$ cat config.mk
export PLATFORM = asap7
export DESIGN_NAME = dual_framebuffer_ctrl
export DESIGN_NICKNAME = d
export VERILOG_FILES = /design/src/rtl/fb_pkg.sv /design/src/rtl/fb_addr_gen.sv /design/src/rtl/dual_framebuffer_ctrl.sv
export SDC_FILE = /design/constraint.sdc
export NUM_CORES = 1
export LEC_CHECK = 0
export BUFFER_PORTS_ARGS = -buffer_cell BUFx2_ASAP7_75t_R
export CORE_MARGIN = 2.5
export CORE_UTILIZATION = 29
export CORNER = WC
export CTS_CLUSTER_DIAMETER = 40
export CTS_CLUSTER_SIZE = 40
export DETAILED_ROUTE_END_ITERATION = 12
export SLEW_MARGIN = 15
export SYNTH_ARGS = -nofsm -noshare
export SYNTH_HDL_FRONTEND = slang
export SYNTH_SLANG_ARGS = --single-unit
$ cat constraint.sdc
# times in ps, capacitances in fF
create_clock -name clk -period 750 [get_ports clk]
set_clock_uncertainty 10 [all_clocks]
set_input_delay 75 -clock clk [delete_from_list [all_inputs] [get_ports clk]]
set_output_delay 75 -clock clk [all_outputs]
set_load 1 [all_outputs]
$ cat src/rtl/fb_pkg.sv
// Shared types and helpers for the double-buffered framebuffer controller.
//
// Contents:
//   fb_state_t : controller state encoding
//   pixel_t    : default-width pixel word
//   fb_addr()  : linear pixel address, base + x + width*y
package fb_pkg;

    typedef enum logic [1:0] {
        IDLE      = 2'd0,
        CLEARING  = 2'd1,
        SWAP_WAIT = 2'd2
    } fb_state_t;

    localparam int DEFAULT_PIXEL_BITS = 16;

    typedef logic [DEFAULT_PIXEL_BITS-1:0] pixel_t;

    // 32-bit working width is wide enough for any realistic display size;
    // callers cast the result down to their address width.
    function automatic logic [31:0] fb_addr(input logic [31:0] base,
                                            input logic [31:0] x,
                                            input logic [31:0] y,
                                            input logic [31:0] width);
        return base + x + width * y;
    endfunction

endpackage

$ cat src/rtl/fb_addr_gen.sv
// Registered linear address generator: addr <= base + x + WIDTH*y.
//
// Ports:
//   clk  : clock
//   rst  : synchronous active-high reset, clears addr
//   base : bank base address
//   x, y : pixel coordinates
//   addr : registered address, one cycle after base/x/y
module fb_addr_gen
    import fb_pkg::*;
#(
    parameter int WIDTH     = 320,
    parameter int XB        = 9,
    parameter int YB        = 8,
    parameter int ADDR_BITS = 18
) (
    input  logic                 clk,
    input  logic                 rst,
    input  logic [ADDR_BITS-1:0] base,
    input  logic [XB-1:0]        x,
    input  logic [YB-1:0]        y,
    output logic [ADDR_BITS-1:0] addr
);

    always_ff @(posedge clk) begin
        if (rst) begin
            addr <= '0;
        end else begin
            addr <= ADDR_BITS'(fb_addr(32'(base), 32'(x), 32'(y), 32'(WIDTH)));
        end
    end

endmodule

$ cat src/rtl/dual_framebuffer_ctrl.sv
// Double-buffered framebuffer controller. Renderer writes land in the back
// bank, display reads are mapped to the front bank, swaps wait for vblank,
// and a clear engine fills the back bank with a constant colour.
//
// Optional build macro: FB_AUTO_CLEAR_ON_SWAP_EN
//   When defined, every completed swap is followed by a clear of the new
//   back bank using the last latched clear colour.
//
// Ports:
//   clk, rst                     : clock, synchronous active-high reset
//   pix_wr_en/x/y/data, ready    : renderer write port
//   rd_x, rd_y, rd_addr          : display scan address translation
//   frame_end, swap_req, swap_ack: bank swap handshake
//   clear_req, clear_color       : clear engine request
//   busy, front_sel              : status
//   mem_wr_en/addr/data          : framebuffer memory write port
//
// state     | meaning
// ----------+---------------------------------------------------
// IDLE      | accepting renderer writes and requests
// CLEARING  | one clear write per cycle into the back bank
// SWAP_WAIT | swap requested, waiting for frame_end
module dual_framebuffer_ctrl
    import fb_pkg::*;
#(
    parameter  int WIDTH      = 320,
    parameter  int HEIGHT     = 240,
    parameter  int PIXEL_BITS = 16,
    localparam int PIXELS     = WIDTH * HEIGHT,
    localparam int ADDR_BITS  = $clog2(2 * PIXELS),
    localparam int XB         = $clog2(WIDTH),
    localparam int YB         = $clog2(HEIGHT)
) (
    input  logic                  clk,
    input  logic                  rst,
    input  logic                  pix_wr_en,
    output logic                  pix_wr_ready,
    input  logic [XB-1:0]         pix_x,
    input  logic [YB-1:0]         pix_y,
    input  logic [PIXEL_BITS-1:0] pix_wr_data,
    input  logic [XB-1:0]         rd_x,
    input  logic [YB-1:0]         rd_y,
    output logic [ADDR_BITS-1:0]  rd_addr,
    input  logic                  frame_end,
    input  logic                  swap_req,
    output logic                  swap_ack,
    input  logic                  clear_req,
    input  logic [PIXEL_BITS-1:0] clear_color,
    output logic                  busy,
    output logic                  front_sel,
    output logic                  mem_wr_en,
    output logic [ADDR_BITS-1:0]  mem_wr_addr,
    output logic [PIXEL_BITS-1:0] mem_wr_data
);

    localparam logic [ADDR_BITS-1:0] BANK1_BASE = ADDR_BITS'(PIXELS);
    localparam logic [ADDR_BITS-1:0] LAST_PIX   = ADDR_BITS'(PIXELS - 1);

    fb_state_t             state;
    logic                  swap_pend;
    logic [ADDR_BITS-1:0]  counter;
    logic [PIXEL_BITS-1:0] clr_color;

    logic [ADDR_BITS-1:0]  front_base;
    logic [ADDR_BITS-1:0]  back_base;
    logic [ADDR_BITS-1:0]  wr_base;
    logic [XB-1:0]         wr_x;
    logic [YB-1:0]         wr_y;
    logic                  pix_in_range;

    assign front_base = front_sel ? BANK1_BASE : '0;
    assign back_base  = front_sel ? '0 : BANK1_BASE;

    // The write address generator is shared: during a clear the counter is
    // folded into the base and the coordinates are forced to zero.
    assign wr_base = (state == CLEARING) ? (back_base + counter) : back_base;
    assign wr_x    = (state == CLEARING) ? '0 : pix_x;
    assign wr_y    = (state == CLEARING) ? '0 : pix_y;

    assign pix_in_range = (32'(pix_x) < WIDTH) && (32'(pix_y) < HEIGHT);

    fb_addr_gen #(
        .WIDTH     (WIDTH),
        .XB        (XB),
        .YB        (YB),
        .ADDR_BITS (ADDR_BITS)
    ) u_rd_addr_gen (
        .clk  (clk),
        .rst  (rst),
        .base (front_base),
        .x    (rd_x),
        .y    (rd_y),
        .addr (rd_addr)
    );

    fb_addr_gen #(
        .WIDTH     (WIDTH),
        .XB        (XB),
        .YB        (YB),
        .ADDR_BITS (ADDR_BITS)
    ) u_wr_addr_gen (
        .clk  (clk),
        .rst  (rst),
        .base (wr_base),
        .x    (wr_x),
        .y    (wr_y),
        .addr (mem_wr_addr)
    );

    // pix_wr_ready and busy are written alongside every state change so
    // they always describe the state being entered.
    always_ff @(posedge clk) begin
        if (rst) begin
            state        <= IDLE;
            front_sel    <= 1'b0;
            swap_pend    <= 1'b0;
            counter      <= '0;
            clr_color    <= '0;
            pix_wr_ready <= 1'b0;
            busy         <= 1'b0;
            swap_ack     <= 1'b0;
            mem_wr_en    <= 1'b0;
            mem_wr_data  <= '0;
        end else begin
            swap_ack  <= 1'b0;
            mem_wr_en <= 1'b0;
            case (state)
                IDLE: begin
                    if (pix_wr_ready && pix_wr_en && pix_in_range) begin
                        mem_wr_en   <= 1'b1;
                        mem_wr_data <= pix_wr_data;
                    end
                    if (clear_req) begin
                        state        <= CLEARING;
                        clr_color    <= clear_color;
                        counter      <= '0;
                        swap_pend    <= swap_req;
                        pix_wr_ready <= 1'b0;
                        busy         <= 1'b1;
                    end else if (swap_req) begin
                        state        <= SWAP_WAIT;
                        pix_wr_ready <= 1'b0;
                        busy         <= 1'b1;
                    end else begin
                        pix_wr_ready <= 1'b1;
                        busy         <= 1'b0;
                    end
                end
                CLEARING: begin
                    mem_wr_en   <= 1'b1;
                    mem_wr_data <= clr_color;
                    counter     <= counter + ADDR_BITS'(1);
                    if (counter == LAST_PIX) begin
                        if (swap_pend) begin
                            swap_pend <= 1'b0;
                            state     <= SWAP_WAIT;
                        end else begin
                            state        <= IDLE;
                            pix_wr_ready <= 1'b1;
                            busy         <= 1'b0;
                        end
                    end
                end
                SWAP_WAIT: begin
                    if (frame_end) begin
                        front_sel <= ~front_sel;
                        swap_ack  <= 1'b1;
`ifdef FB_AUTO_CLEAR_ON_SWAP_EN
                        state     <= CLEARING;
                        counter   <= '0;
`else
                        state        <= IDLE;
                        pix_wr_ready <= 1'b1;
                        busy         <= 1'b0;
`endif
                    end
                end
                default: begin
                    state        <= IDLE;
                    pix_wr_ready <= 1'b1;
                    busy         <= 1'b0;
                end
            endcase
        end
    end

endmodule

==> results.ini, run 1 <==
[timing]
rsz0062_at_grt = no
tightest_slew_ps = 231
slew_headroom_pct = 28.0
finalCritPeriodShare_pct = 95.1
drv_slew = 0
hold_viol_final = 0
setup_ws_ps = 36.4
period_needed_ps = 714
timing.fmax_mhz = 1400
setup_viol = 0
hold_ws_ps = 10.1

[logic_synthesis]
synth_seq_cells = 94
yosysTopAreaCell = DFFHQNx1
async_reset_ff_share_pct = 0
ys.flop_type = DFFHQNx1
avgSynthCellArea_um2 = 0.123
netlist_area_um2 = 83.1
ys_seq_area_share_pct = 33.0
ys_types = 37
netlist_instances = 676
ys_warn_count = 1
synth_top_area_share_pct = 33.0
mappedNetlistNets = 761
synthTopCellsByArea = DFFHQNx1 33%, OA211x2 6.6%, BUFx2 6.1%

[clock_tree]
cts_buffers = 9
cts.sinks = 94
root_buffer = BUFx4
clk_pin_slew_ps = 48
clk_latency_ps = 98
cts_tree = done
htreeDepth = 3
clock_path_buffers = 2

[die]
core_area_um2 = 277
die_area_um2 = 481
ios = 129
start_util_pct = 30.0
die_w_um = 21.9
die_h_um = 21.9
core.rowCount = 61

[detailed_routing]
drt_iter0_drc = 159
vias = 5766
routedWlPerCell_um = 2.08
drt_pass1_iterations = 4
vias_per_cell = 6.25
drc_errors = 0
ant_nets = 0
drt-total-wl_mm = 1.91

[pwr]
p_clk_share_pct = 22.1
power.switching_w = 0.000112
power.leakage_nw = 1120
power_frac_comb_pct = 36.4
powerDensity_nw_per_um2 = 3640
swShare_pct = 31.6
p_int_w = 0.000240
vdd_drop_max_mv = 0.830
power_frac_seq_pct = 41.5
total_power_w = 0.000353

[finish]
n_antenna_cell = 0
layout.cells.non_filler = 922
areaGrowthSynthToFinish_pct = 16.8
regArea_um2 = 27.4
post-route-util_pct = 35.0
drive_gt1_share_pct = 47.5
multi_input_area_um2 = 46.1
fillers = 1355
final_nets = 880

[global_routing]
grt_max_degree = 61
grt_pass1_vias = 5283
grt_overflow = 0
grt_pass1_wl_mm = 2.89
grt_usage_pct = 4.72

[worst_setup_path]
r2r_slack_ps = 36
rr_worst_depth = 16
timing.rr.start = state[1]
worst_ep_required_time_ps = 811
r2r_end = u_wr_addr_gen.addr[17]
arrival_ps = 775
crit_path_end_kind = register
criticalPathCategory = register to register
crit_path_max_fanout = 12
startpoint_type = register

[worst_hold_path]
min_from = clear_color[10]
min_path_cells = 2
min_path_type = input pin to register
min_to = clr_color[10]

[placement]
dpl.cell_count = 889
gp_congestion = 0.524
pre_cts_ws_ps = -3.63
place_hpwl_mm = 1.49
io_buffers = 128

[job]
cap_violations = 0

[status]
outcome = finished, final reports clean

-- synthesized netlist by cell type (2+ instances only) --
master,instances
INVx1,100
DFFHQNx1,94
BUFx2,69
NAND2x1,53
OA211x2,47
AND2x2,45
AO21x1,42
XNOR2x2,26
OA21x2,25
AND3x1,23
NOR2x1,19
AOI211x1,18
OR3x1,16
OAI21x1,15
XOR2x2,14
FAx1,13
AOI21x1,11
OR2x2,8
MAJx2,7
OR4x1,6
AND4x1,5
OR2x4,3
NAND3x1,2
OR4x2,2
-- cell families (layout without fill, tap and decap cells) --
logic type | Yosys count | count (layout) | share of synthesized area [%]
DFF | 94 | 94 | 33.0
buffers and inverters | 171 | 295 | 11.6
xor gates and xnor gates | 40 | 40 | 7.72
adders and majority gates | 20 | 20 | 4.30
and+or+nand+nor | 186 | 186 | 20.3
AOI/OAI and AO/OA | 165 | 165 | 23.1
-- layout by cell type, fill, tap and decap left out, drive strengths merged --
cell       n
MAJ        7
FA        13
NAND2     53
AND4       6
AO21      42
CKINVDC    2
AOI211    18
AND3      23
OR3       17
OAI22      1
OR5        1
XNOR2     26
AOI221     1
INV      103
XOR2      14
NOR2      19
OAI21     15
OA221      1
DFFHQN    94
AO32       1
NAND3      2
AO211      1
NOR3       1
AO31       1
BUF      190
AND2      45
AOI21     11
OA21      25
OR2       11
OA211     47
OR4        8
AO22       1
-- power groups by stage --
stage / Sequential (W) / Clock (W) / Combinational, W
2_1_floorplan: 0.000151 / 0 / 0.000103
3_3_place_gp: 0.000152 / 0 / 0.000129
3_5_place_dp: 0.000152 / 0 / 0.000129
4_1_cts: 0.000147 / 0.0000800 / 0.000130
5_1_grt: 0.000147 / 0.0000837 / 0.000137
6_report: 0.000146 / 0.0000780 / 0.000129
-- registers in the layout, indices dropped and copies added, names as in the netlist --
register / count
busy: 1
clr_color: 16
counter: 18
front_sel: 1
mem_wr_data: 16
mem_wr_en: 1
pix_wr_ready: 1
state: 2
swap_ack: 1
swap_pend: 1
u_rd_addr_gen.addr: 18
u_wr_addr_gen.addr: 18
-- per-stage QoR --
step                      instance area (um^2)  setup TNS [ps]
after detailed placement                  93.4           -3.63
after global placement                    93.4          -0.211
after floorplan                           83.6           -45.8
final                                     97.1               0
after global routing                      97.1               0
after CTS                                 96.3               0
-- routing by layer --
| layer | GRT usage (%) | part of all wire (%) | wire (um) |
|---|---|---|---|
| M4 | 2.44 | 10 | 200 |
| M2 | 10.5 | 41 | 791 |
| M6 | 0 | 0 | 0 |
| M7 | 0 | 0 | 0 |
| M5 | 2.07 | 6.1 | 116 |
| M3 | 8.26 | 42 | 806 |
-- critical path, stage by stage, from the launching register on --
cell,delay [ps]
DFFHQNx1,101
BUFx3,43
NAND2x2,42
NAND2x1,28
OR2x2,40
AO21x1,32
OR2x2,39
FAx1,32
INVx1,27
MAJx2,48
AO21x1,40
FAx1,43
INVx1,21
OR2x2,38
AO211x2,41
MAJx2,43
AOI21x1,16
-- worst max-delay path by stage --
stage	startpoint	end	slack, ps
after floorplan	state[0]	u_wr_addr_gen.addr[16]	-25
after global placement	pix_y[0]	u_wr_addr_gen.addr[17]	-0.2
after detailed placement	pix_y[0]	u_wr_addr_gen.addr[17]	-4
after CTS	state[1]	u_wr_addr_gen.addr[17]	9
after global routing	state[1]	u_wr_addr_gen.addr[17]	5
final	state[1]	u_wr_addr_gen.addr[17]	36
-- area by class of cell --
| class | count | area share [%] |
|---|---|---|
| sequential | 94 | 28.2 |
| clock buffer | 11 | 1.52 |
| timing repair buffer | 179 | 13.6 |
| clock inverter | 5 | 1.01 |
| tap | 122 | 3.66 |
| multi-input combinational | 411 | 47.5 |
| inverter | 100 | 4.53 |
-- what timing repair did --
| item | 4_1_cts | 5_1_grt |
|---|---|---|
| endpoints found under the hold margin | 6 | 10 |
| setup buffers | 0 | 1 |
| setup endpoints to repair | 0 | 2 |
| resized for setup | 0 | 1 |
| hold buffers | 6 | 10 |
Note: power is estimated with default switching activity, not from simulation.
==> run 2: changes to the inputs <==
Settings changed: ABC_AREA set to 1, MAX_ROUTING_LAYER set to M5.
==> results.ini, run 2 <==
[status]
outcome = finished with violations
violations = setup timing

[timing]
tightest_slew_ps = 221  ; -10.0 ps
hold_viol_final = 0  ; unchanged
hold_ws_ps = 10.3  ; +0.200 ps
timing.fmax_mhz = 1310  ; -6.7%
setup_viol = 3  ; +3
finalCritPeriodShare_pct = 102  ; +6.9 points
setup_ws_ps = -15.0  ; -51.4 ps
drv_slew = 0  ; unchanged
period_needed_ps = 765  ; +51.4 ps
rsz0062_at_grt = yes
slew_headroom_pct = 31.1  ; +3.1 points

[die]
core.rowCount = 62  ; +1.6%
die_w_um = 22.0  ; +0.32%
die_area_um2 = 484  ; +0.64%
die_h_um = 22.0  ; +0.32%
start_util_pct = 29.5  ; -0.43 points
core_area_um2 = 284  ; +2.3%
ios = 129  ; unchanged

[worst_hold_path]
min_path_type = input pin to register

[finish]
drive_gt1_share_pct = 42.4  ; -5.1 points
final_common_cell = BUFx2
design_area_um2 = 99.1  ; +2.1%
fillers = 1431  ; +5.6%
post-route-util_pct = 34.9  ; -0.070 points
top_regs = counter: 18 flops, u_rd_addr_gen.addr: 18 flops, u_wr_addr_gen.addr: 18 flops
final_cell_mix = 179 x BUFx2, 137 x INVx1, 94 x DFFHQNx1, 52 x NOR2x1, 51 x OA21x2
areaGrowthSynthToFinish_pct = 18.3
final_nets = 950  ; +8.0%
n_antenna_cell = 0  ; unchanged

[logic_synthesis]
yosysTopAreaCell = DFFHQNx1
synth_common_cells = 140 x INVx1, 94 x DFFHQNx1, 52 x NOR2x1
ys.flop_type = DFFHQNx1
async_reset_ff_share_pct = 0  ; unchanged
synth_top_area_share_pct = 32.7  ; -0.27 points
synth_seq_cells = 94  ; unchanged
netlist_area_um2 = 83.8  ; +0.82%
ys_warn_count = 1  ; unchanged
synthTopCellsByArea = DFFHQNx1 33%, INVx1 7.3%, OA21x2 6.2%
mappedNetlistNets = 807  ; +6.0%
synth_compound_area_share_pct = 23.0  ; -0.067 points
ys_types = 34  ; -8.1%
avgSynthCellArea_um2 = 0.116  ; -5.6%
synth_comb_area_leader = simple AND/OR/NAND/NOR gates
synth-simple-area-share_pct = 23.5  ; +3.2 points
netlist_instances = 722  ; +6.8%
yosysMostFrequentCell = INVx1
ys_seq_area_share_pct = 32.7  ; -0.27 points
synth_xor_xnor_area_share_pct = 5.22  ; -2.5 points
synthAdderAreaFrac_pct = 3.17  ; -1.1 points

[detailed_routing]
drt-total-wl_mm = 2.00  ; +4.5%
drt_iter0_drc = 139  ; -13%
drc_errors = 0  ; unchanged
vias = 5957  ; +3.3%
ant_nets = 0  ; unchanged
drt_pass1_iterations = 4  ; unchanged
routedWlPerCell_um = 2.01  ; -3.1%
vias_per_cell = 5.99  ; -4.2%

[clock_tree]
cts.sinks = 94  ; unchanged
cts_buffers = 9  ; unchanged
htreeDepth = 3  ; unchanged
root_buffer = BUFx4
cts_tree = done
clk_latency_ps = 98  ; about the same
clk_pin_slew_ps = 44  ; -4 ps
clock_path_buffers = 2  ; unchanged

[pwr]
p_clk_share_pct = 18.8  ; -3.3 points
power_frac_comb_pct = 43.7  ; +7.3 points
swShare_pct = 33.6  ; +2.0 points
powerDensity_nw_per_um2 = 4180  ; +15%
vdd_drop_max_mv = 1.36  ; +63%
power.switching_w = 0.000139  ; +25%
p_int_w = 0.000274  ; +14%
power.leakage_nw = 1170  ; +4.2%
power_frac_seq_pct = 37.5  ; -4.0 points

[worst_setup_path]
cpMaxStageDelayCell = DFFHQNx1
arrival_ps = 825  ; +50 ps
startpoint_type = register
crit_chain = INVx4 > NAND2x2 > BUFx6f > INVx2 > OR3x1 > OA211x2 > NAND2x1 > NAND2x1 > NAND2x2 > AND2x2 > OR3x1 > FAx1 > INVx1 > AND2x2 > OR3x1 > OR2x2 > FAx1 > INVx1 > AOI21x1 > NAND2x1 > AOI21x1
max_stage_delay_ps = 102  ; about the same
crit_path_end_kind = register
criticalPathCategory = register to register
crit_path_max_fanout = 9  ; -3
worst_ep_required_time_ps = 810  ; -2 ps

[global_routing]
grt_pass1_vias = 5555  ; +5.1%
grt_max_degree = 64  ; +4.9%
grt_util_m4_pct = 2.26  ; -0.18 points
grt_overflow = 0  ; unchanged
grt_usage_pct = 6.53  ; +1.8 points
grt_pass1_wl_mm = 3.06  ; +5.7%
gr-usage-m2_pct = 11.1  ; +0.62 points
top_usage_layer = M2
m3_usage_pct = 8.65  ; +0.39 points

[placement]
place_hpwl_mm = 1.64  ; +11%
gp_congestion = 0.583  ; +11%
io_buffers = 128  ; unchanged
dpl_cell_area_um2 = 96.2  ; +3.0%

[job]
cap_violations = 0  ; unchanged

## run 2: power groups by stage
stage,Combinational [W],Sequential (W),Clock [W]
floorplan,0.000142,0.000160,0
global placement,0.000182,0.000161,0
detailed placement,0.000182,0.000161,0
CTS,0.000184,0.000155,0.0000793
global route,0.000194,0.000156,0.0000829
finish,0.000181,0.000155,0.0000780
## run 2: repair_timing
action	4_1_cts	5_1_grt
hold buffers	10	0
pin swaps	0	1
endpoints found under the hold margin	10	0
gates resized for setup	3	1
setup buffers	0	1
setup endpoints to repair	3	3
## run 2: worst paths after layout
kind | startpoint | to | slack [ps] | cells after the start
max reg2reg | state[0] | u_wr_addr_gen.addr[17] | -15 | 21
min reg2reg | busy | busy | 85 | 3
min | rd_x[6] | u_rd_addr_gen.addr[6] | 10 | 3
max | state[0] | u_wr_addr_gen.addr[17] | -15 | 21
## run 2: final cells by class
cell class / count / area [um^2] / area share, %
Clock buffer: 14 / 1.82 / 1.84
Clock inverter: 2 / 0.233 / 0.235
Inverter: 143 / 6.39 / 6.44
Multi-Input combinational cell: 433 / 46.0 / 46.4
Sequential cell: 94 / 27.4 / 27.6
Tap cell: 124 / 3.62 / 3.65
Timing Repair Buffer: 184 / 13.6 / 13.8
## run 2: through the flow
step	setup TNS [ps]	total power, W	setup WS [ps]	std cells
6_report	-32.5	0.000414	-15.0	994
2_1_floorplan	-186	0.000302	-66.9	722
3_5_place_dp	-62.4	0.000343	-24.4	967
4_1_cts	-52.9	0.000419	-22.1	993
3_3_place_gp	-38.8	0.000342	-15.9	967
5_1_grt	-127	0.000433	-46.5	994
## run 2: cells by family after synthesis
group / count (synthesis)
and+or+nand+nor: 213
DFF: 94
AOI/OAI and AO/OA: 180
xor gates and xnor gates: 27
buffers and inverters: 195
adders and majority gates: 13
## run 2: worst max-delay path: cells and delay by family, from the launching register on
family,cells,cell delay [ps]
buf+inv,5,133
compound gates,3,97
fa+ha+maj,2,64
flops,1,102
simple gates,11,329
## run 2: metal layers
layer	vias up	share of wire [%]	routed length, um
M3	256	41	819
M6	0	0	0
M1	2519	-	-
M2	3099	41	826
M7	-	0	0
M4	83	9.5	190
M5	0	8.2	164
==> run 3: changes to the inputs <==
Settings changed: CORE_ASPECT_RATIO set to 1.5, RECOVER_POWER set to 25, SETUP_SLACK_MARGIN set to 15.0.
==> results.ini, run 3 (synthesis results as in run 2) <==
[detailed_routing]
routedWlPerCell_um = 1.97  ; -2.1%
drt-total-wl_mm = 2.02  ; +1.1%
drc_errors = 0  ; unchanged
drt_pass1_iterations = 4  ; unchanged
vias_per_cell = 5.75  ; -4.1%
ant_nets = 0  ; unchanged
vias = 5899  ; -0.97%
drt_iter0_drc = 125  ; -10%

[finish]
final_common_cell = BUFx2
n_antenna_cell = 0  ; unchanged
top_regs = counter: 18 flops, u_rd_addr_gen.addr: 18 flops, u_wr_addr_gen.addr: 18 flops
design_area_um2 = 100  ; +1.2%
layout.cells.non_filler = 1026  ; +3.2%
areaGrowthSynthToFinish_pct = 19.7
final_cell_mix = 185 x BUFx2, 138 x INVx1, 94 x DFFHQNx1, 52 x NOR2x1, 51 x OA21x2
final_nets = 954  ; +0.42%
drive_gt1_share_pct = 42.6  ; +0.15 points
post-route-util_pct = 35.4  ; +0.45 points

[worst_hold_path]
min_path_type = input pin to register

[placement]
dpl_cell_area_um2 = 97.0  ; +0.88%
place_hpwl_mm = 1.65  ; +0.40%
io_buffers = 128  ; unchanged
dpl.cell_count = 995  ; +2.9%
gp_congestion = 0.608  ; +4.4%

[pwr]
power_frac_seq_pct = 37.6  ; about the same
p_int_w = 0.000272  ; -0.79%
power.leakage_nw = 1170  ; +0.12%
vdd_drop_max_mv = 1.07  ; -21%
power.switching_w = 0.000141  ; +1.2%
p_clk_share_pct = 18.8  ; about the same
swShare_pct = 34.1  ; +0.44 points
power_frac_comb_pct = 43.7  ; about the same
powerDensity_nw_per_um2 = 4120  ; -1.3%
total_power_w = 0.000414  ; -0.13%

[worst_setup_path]
arrival_ps = 840  ; +15 ps
criticalPathCategory = register to register
r2r_slack_ps = -28  ; -13 ps
critPathBufInv = 4  ; -1
cpLargestDelayFamily = simple AND/OR/NAND/NOR gates
crit_path_end_kind = register
worst_ep_required_time_ps = 812  ; +2 ps
cpMostUsedCell = INVx1
cpMaxStageDelayCell = DFFHQNx1
max_stage_delay_ps = 111  ; +9 ps
crit_path_max_fanout = 6  ; -3
startpoint_type = register
crit_chain = NAND2x2 > NAND2x2 > XNOR2x1 > INVx1 > AND3x1 > NOR2x1 > XOR2x2 > INVx1 > OR3x1 > FAx1 > INVx1 > AND2x2 > OR3x1 > OR2x2 > FAx1 > INVx1 > AOI21x1 > NAND2x1 > AOI21x1

[timing]
hold_viol_final = 0  ; unchanged
period_needed_ps = 778  ; +13.1 ps
setup_viol = 3  ; unchanged
totalNegativeSetupSlack_ps = -71.4  ; -38.9 ps
setup_ws_ps = -28.1  ; -13.1 ps
rsz0062_at_grt = yes
drv_slew = 0  ; unchanged
slew_headroom_pct = 22.4  ; -8.7 points
finalCritPeriodShare_pct = 104  ; +1.8 points
timing.fmax_mhz = 1290  ; -1.7%
tightest_slew_ps = 248  ; +27.8 ps

[die]
core_area_um2 = 284  ; about the same
die_w_um = 18.9  ; -14%
die_h_um = 25.8  ; +17%
ios = 129  ; unchanged
start_util_pct = 29.5  ; about the same
die_area_um2 = 487  ; +0.73%
core.rowCount = 76  ; +23%

[global_routing]
grt_max_degree = 68  ; +6.3%
grt_usage_pct = 6.58  ; +0.052 points
grt_pass1_vias = 5898  ; +6.2%
grt_pass1_wl_mm = 3.12  ; +1.9%
grt_overflow = 0  ; unchanged

[clock_tree]
cts.sinks = 94  ; unchanged
ctsResizeCount = 0  ; -3
root_buffer = BUFx4
htreeDepth = 3  ; unchanged
cts_buffers = 9  ; unchanged
clock_path_buffers = 2  ; unchanged
cts_tree = done
clk_latency_ps = 100  ; +2 ps
clk_pin_slew_ps = 47  ; +4 ps

[status]
violations = setup timing
outcome = finished with violations

[job]
cap_violations = 0  ; unchanged

run 3: power groups by stage:
stage          Sequential [W]  Clock [W]  Combinational, W
2_1_floorplan        0.000160          0          0.000142
3_3_place_gp         0.000161          0          0.000181
3_5_place_dp         0.000161          0          0.000182
4_1_cts              0.000156  0.0000798          0.000184
5_1_grt              0.000156  0.0000832          0.000193
6_report             0.000155  0.0000776          0.000181
run 3: path summary, 6_finish.rpt:
| path | start | endpoint | cells past startpoint |
|---|---|---|---|
| worst max-delay path | state[1] | u_wr_addr_gen.addr[17] | 19 |
| worst min-delay path | pix_x[1] | u_wr_addr_gen.addr[1] | 2 |
| worst max register to register | state[1] | u_wr_addr_gen.addr[17] | 19 |
| worst min register to register | busy | busy | 3 |
run 3: cell type report:
cell class,count,area [um^2]
Inverter,143,6.37
Fill cell,1429,183
Clock inverter,3,0.583
Tap cell,152,4.43
Multi-Input combinational cell,433,46.0
Sequential cell,94,27.4
Timing Repair Buffer,188,13.9
Clock buffer,13,1.65
run 3: what timing repair did:
action	CTS	global route
endpoints found under the setup margin	3	4
pin swaps	1	7
hold endpoints to repair	10	1
hold buffers	10	1
setup buffers	3	1
run 3: routing by layer:
metal / up-vias / wire [um] / track usage, %
M1: 2526 / - / -
M2: 3072 / 709 / 9.37
M3: 234 / 978 / 10.3
M4: 67 / 236 / 3.16
M5: 0 / 97 / 1.90
M6: 0 / 0 / -
M7: - / 0 / -
run 3: through the flow:
stage	hold WS [ps]	setup WS, ps
after global placement	84.9	-18.8
after CTS	1.19	-33.5
after global routing	1.74	-67.6
final	12.0	-28.1
after floorplan	75.9	-66.9
after detailed placement	86.0	-26.6
run 3: worst reg2reg max path: stages, from the launching register on:
cell and delay (ps):
DFFHQNx1 111, NAND2x2 53, NAND2x2 24, XNOR2x1 34, INVx1 24, AND3x1 42
NOR2x1 21, XOR2x2 54, INVx1 12, OR3x1 51, FAx1 35, INVx1 23
AND2x2 34, OR3x1 43, OR2x2 38, FAx1 31, INVx1 32, AOI21x1 36
NAND2x1 22, AOI21x1 19
